[src/rtl/gan_pkg.sv]
// gan_pkg: Q8.24 constants, pattern masks, detector weights and saturate/clamp helpers for the GAN demonstrator.
package gan_pkg;
    localparam int FRAC_BITS = 24;
    localparam int ACC_W = 40;
    localparam logic signed [31:0] Q_ONE = 32'sh0100_0000;
    localparam logic [8:0] CIRCLE_MASK = 9'b111101111;
    localparam logic [8:0] CROSS_MASK = 9'b101010101;
    localparam logic signed [31:0] W_CIRC = 32'sh0020_0000;
    localparam logic signed [31:0] W_CROSS = 32'sh0033_3333;

    function automatic logic signed [31:0] sat_word(input logic signed [32:0] x);
        sat_word = x > 33'sh0_7FFF_FFFF ? 32'sh7FFF_FFFF :
                   x < 33'sh1_8000_0000 ? 32'sh8000_0000 : x[31:0];
    endfunction

    function automatic logic signed [31:0] clamp_unit(input logic signed [ACC_W-1:0] x);
        clamp_unit = x < 40'sh00_0000_0000 ? 32'sh0000_0000 :
                     x > 40'sh00_0100_0000 ? Q_ONE : x[31:0];
    endfunction
endpackage

[src/rtl/gan_discriminator.sv]
// gan_discriminator: weighted sum of the 9 registered pixels against the selected pattern, hard-sigmoid clamped and registered.
module gan_discriminator
    import gan_pkg::*;
#(
    parameter int WIDTH = 32
) (
    input  logic                    clk,
    input  logic                    rst,
    input  logic                    choice_d,
    input  logic signed [WIDTH-1:0] pix [9],
    output logic signed [WIDTH-1:0] score
);
    logic [8:0] mask;
    logic signed [WIDTH-1:0] w_mag;
    logic signed [WIDTH-1:0] w [9];
    logic signed [ACC_W-1:0] acc;

    always_comb begin
        mask = choice_d ? CROSS_MASK : CIRCLE_MASK;
        w_mag = choice_d ? W_CROSS : W_CIRC;
        acc = '0;
        for (int k = 0; k < 9; k++) begin
            w[k] = mask[k] ? w_mag : -w_mag;
            acc = acc + ACC_W'((64'(pix[k]) * 64'(w[k])) >>> FRAC_BITS);
        end
    end

    always_ff @(posedge clk)
        score <= rst ? '0 : clamp_unit(acc);
endmodule

[src/rtl/gan_top_level.sv]
// gan_top_level: generator + pixel registers feeding gan_discriminator; define GAN_PIXEL_CLAMP_EN to clamp pixels to [0, 1.0].
module gan_top_level
    import gan_pkg::*;
#(
    parameter int WIDTH = 32
) (
    input  logic                    clk,
    input  logic                    rst,
    input  logic                    choice,
    input  logic signed [WIDTH-1:0] in_1,
    input  logic signed [WIDTH-1:0] in_2,
    output logic signed [WIDTH-1:0] pixel_1x1,
    output logic signed [WIDTH-1:0] pixel_1x2,
    output logic signed [WIDTH-1:0] pixel_1x3,
    output logic signed [WIDTH-1:0] pixel_2x1,
    output logic signed [WIDTH-1:0] pixel_2x2,
    output logic signed [WIDTH-1:0] pixel_2x3,
    output logic signed [WIDTH-1:0] pixel_3x1,
    output logic signed [WIDTH-1:0] pixel_3x2,
    output logic signed [WIDTH-1:0] pixel_3x3,
    output logic signed [WIDTH-1:0] out_discriminator
);
    logic signed [WIDTH:0] sum [9];
    logic signed [WIDTH-1:0] pix_next [9];
    logic signed [WIDTH-1:0] pix [9];
    logic choice_d;

    always_comb begin
        for (int k = 0; k < 9; k++) begin
            sum[k] = (CIRCLE_MASK[k] ? (WIDTH+1)'(in_1) : '0) + (CROSS_MASK[k] ? (WIDTH+1)'(in_2) : '0);
`ifdef GAN_PIXEL_CLAMP_EN
            pix_next[k] = clamp_unit(ACC_W'(sum[k]));
`else
            pix_next[k] = sat_word(sum[k]);
`endif
        end
    end

    always_ff @(posedge clk) begin
        for (int k = 0; k < 9; k++)
            pix[k] <= rst ? '0 : pix_next[k];
        choice_d <= rst ? 1'b0 : choice;
    end

    assign pixel_1x1 = pix[0];
    assign pixel_1x2 = pix[1];
    assign pixel_1x3 = pix[2];
    assign pixel_2x1 = pix[3];
    assign pixel_2x2 = pix[4];
    assign pixel_2x3 = pix[5];
    assign pixel_3x1 = pix[6];
    assign pixel_3x2 = pix[7];
    assign pixel_3x3 = pix[8];

    gan_discriminator #(.WIDTH(WIDTH)) u_disc (
        .clk      (clk),
        .rst      (rst),
        .choice_d (choice_d),
        .pix      (pix),
        .score    (out_discriminator)
    );
endmodule

[config.mk]
export PLATFORM = ihp-sg13g2
export DESIGN_NAME = gan_top_level
export DESIGN_NICKNAME = d
export VERILOG_FILES = /design/src/rtl/gan_pkg.sv /design/src/rtl/gan_discriminator.sv /design/src/rtl/gan_top_level.sv
export SDC_FILE = /design/constraint.sdc
export NUM_CORES = 2
export LEC_CHECK = 0
export ABC_CLOCK_PERIOD_IN_PS = 5400
export BUFFER_PORTS_ARGS = -buffer_cell sg13g2_buf_2
export CAP_MARGIN = 10
export CELL_PAD_IN_SITES_DETAIL_PLACEMENT = 0
export CELL_PAD_IN_SITES_GLOBAL_PLACEMENT = 1
export CORE_ASPECT_RATIO = 1.1
export CORE_MARGIN = 25
export CORE_UTILIZATION = 30
export CTS_BUF_LIST = sg13g2_buf_16
export DETAILED_ROUTE_END_ITERATION = 12
export HOLD_SLACK_MARGIN = 0.1
export MAX_ROUTING_LAYER = Metal4
export PLACE_DENSITY = 0.59
export SLEW_MARGIN = 20
export SYNTH_ARGS = -nofsm -noshare
export SYNTH_HDL_FRONTEND = slang
export SYNTH_SLANG_ARGS = --single-unit
[constraint.sdc]
create_clock -name clk -period 5.4 [get_ports clk]
set_clock_uncertainty 0.15 [all_clocks]
set_input_delay 0.81 -clock clk [delete_from_list [all_inputs] [get_ports clk]]
set_output_delay 0.81 -clock clk [all_outputs]
set_load 0.005 [all_outputs]
==> impl_metrics.yaml <==
power_and_ir_drop:
  totalPowerFinal_uw: 55000
  power_density_nw_per_um2: 230
  vdd_ir_drop_max_v: 0.0293
  leakagePower_uw: 25.1
outcome:
  outcome: "finished, violations left"
  violations: "max-fanout violations, negative setup slack"
sta:
  fin_ws_ps: -1620
  hold_violations: 0
  slew_headroom_pct: 79.5
  worstMarginPinSlew_ps: 514
  slew_viol_final: 0
  fin_tns_setup_ps: -39270
  max_clock_freq_mhz: 142
  setup_violations: 25
  post-route-period-util_pct: 130
  min_period_ps: 7020
  drv_fanout: 1
  rsz0062_at_grt: "true"
yosys:
  yosys_warnings: 1
  synth.top_cell.area_share_pct: 15.6
  synth.area.top_cells: "xnor2_1 (16%), o21ai_1 (7.8%), nand2_1 (6.5%)"
  ys.flop_type: "dfrbpq_1"
  yosysTopAreaCell: "xnor2_1"
  synth_seq_cells: 129
  yosysUniqueCellTypes: 45
  syn_area_um2: 188000
  synthCells: 17463
  avgSynthCellArea_um2: 10.8
  synth_seq_area_share_pct: 3.35
global_routing:
  grt_util_metal4_pct: 0.651
  grt_pass1_wl_um: 969000
  grt_pass1_vias: 132045
  grt_use_total_pct: 16.1
  antenna_found_initial: 3
  globalRoutemetal3Util_pct: 19.7
  metal2_usage_pct: 27.2
  gr-total-overflow: 0
  top_usage_layer: "Metal2"
  grt_max_degree: 17
floorplanning:
  ioPinCount: 387
  dieArea_um2: 710000
  rows: 219
  fp.dieH_um: 881
  taps: 0
  start_util_pct: 30.1
  fp.dieW_um: 806
  core-area_um2: 625000
critical_path:
  critPathMaxStageDelay_ps: 400
  cp-start-kind: "flop"
  cp.required_ps: 5490
  arrival_ps: 7110
  end_kind: "flop"
  cp_max_fo: 8
  path_class: "reg -> reg"
  critPathMostFrequentCell: "buf_1"
  slowest_stage: "nand4_1"
detailed_routing:
  wl_per_cell_um: 28.5
  final_antenna_net_count: 0
  first_iter_violations: 9667
  vias: 139280
  drt_pass1_iterations: 5
  drc_errors: 0
  routed_wl_um: 674000
  routed_via_density: 5.89
cts:
  cts_sinks: 129
  clk_pin_slew_worst_paths_ps: 40
  cts_hold_buffers: 0
  htreeDepth: 5
  cts_tree: "done"
  insertion_delay_ps: 350
  cts-root-buf: "buf_16"
  clockBufferDepth: 3
  cts_inserted_buffers: 49
final_layout:
  drive_above_1_share_pct: 10.6
  final_util_pct: 38.2
  num-fill-cells: 42854
  seq_area_um2: 6360
  final_common_cell: "buf_1"
  area_delta_synth_final_pct: 26.7
  multiInputGateArea_um2: 150000
  final_cell_mix: "buf_1 (6,674), xnor2_1 (2,019), nand2_1 (1,671), o21ai_1 (1,626), buf_2 (1,401)"
  nets: 23718
worst_hold_path:
  min_path_type: "in -> reg"
place:
  place.gp.congestion: 0.738
  hpwlAfterDp_um: 600000
  port-buffer-count: 386
flow_run:
  max_cap_violations: 0
-- routing by layer --
layer   routed length, µm  vias to the layer above
Metal5                  0                        -
Metal4              47600                        0
Metal3             308000                     5263
Metal2             319000                    63616
Metal1                  -                    70401
-- critical path: cells and delay by family (launching register included) --
kind | cells | cell delay [ps]
AO/OA/AOI/OAI | 12 | 1530
AND/OR/NAND/NOR | 15 | 2290
XOR/XNOR | 6 | 980
flip-flops | 1 | 250
buffers and inverters | 14 | 1740
-- cell families (layout without fill, tap and decap cells) --
| logic type | Yosys count | in the layout | share of synthesized area, % |
|---|---|---|---|
| other cells | 2 | 139 | 0.00770 |
| compound gates | 4186 | 4186 | 22.8 |
| simple gates | 6932 | 6932 | 32.6 |
| flops | 129 | 129 | 3.35 |
| mux | 367 | 367 | 3.53 |
| buf+inv | 3171 | 9229 | 17.1 |
| xor+xnor | 2676 | 2676 | 20.6 |
-- cell type report --
class	instances	area share, %
Antenna cell	3	0.00684
Clock buffer	49	0.931
Clock inverter	6	0.0137
Inverter	362	0.844
Multi-Input combinational cell	14161	63.0
Sequential cell	129	2.66
Tie cell	136	0.413
Timing Repair Buffer	8812	32.2
-- where the power goes --
part	internal, µW	switching (µW)
Clock	1320	664
Combinational	24400	27100
Sequential	1400	46.8
-- worst paths after layout --
check                startpoint  cells past startpoint          endpoint  slack, ps
hold reg to reg   pixel_3x1[31]                     11  u_disc.score[24]       1240
setup reg to reg   pixel_2x3[8]                     47  u_disc.score[19]      -1620
hold / removal         in_1[12]                      2     pixel_2x3[12]        490
setup / recovery   pixel_2x3[8]                     47  u_disc.score[19]      -1620
-- Yosys cell counts, drive strengths merged (164+ instances only) --
library cell	instances
inv	362
nand3	627
a21o	542
nand2	1706
o21ai	1626
buf	2809
a21oi	1267
mux2	367
a22oi	360
nand2b	496
nor2b	436
and2	472
and3	193
nand4	226
or3	164
or2	324
xor2	657
nor2	1397
a221oi	391
nor3	443
xnor2	2019
-- repair_timing --
action                     CTS  global route
resized for setup           82           117
setup endpoints to repair   25            36
setup buffers              105           105
pin swaps                  113           217
-- sequential cells by signal, summed over array words and instances (netlist names) --
register and flops:
pixel_2x2 32, choice_d 1, pixel_3x1 32, u_disc.score 32, pixel_2x3 32
-- per-stage QoR --
step | cell area, µm² | hold slack (ps) | setup slack (ps) | std cells
after floorplan | 190000 | 750 | -368 | 17597
after global placement | 234000 | 836 | -1790 | 23389
after detailed placement | 234000 | 839 | -2020 | 23395
after CTS | 237000 | 312 | -1550 | 23554
after global routing | 239000 | 235 | -2170 | 23655
final | 239000 | 485 | -1620 | 23658
(Power assumes the default switching activity.)
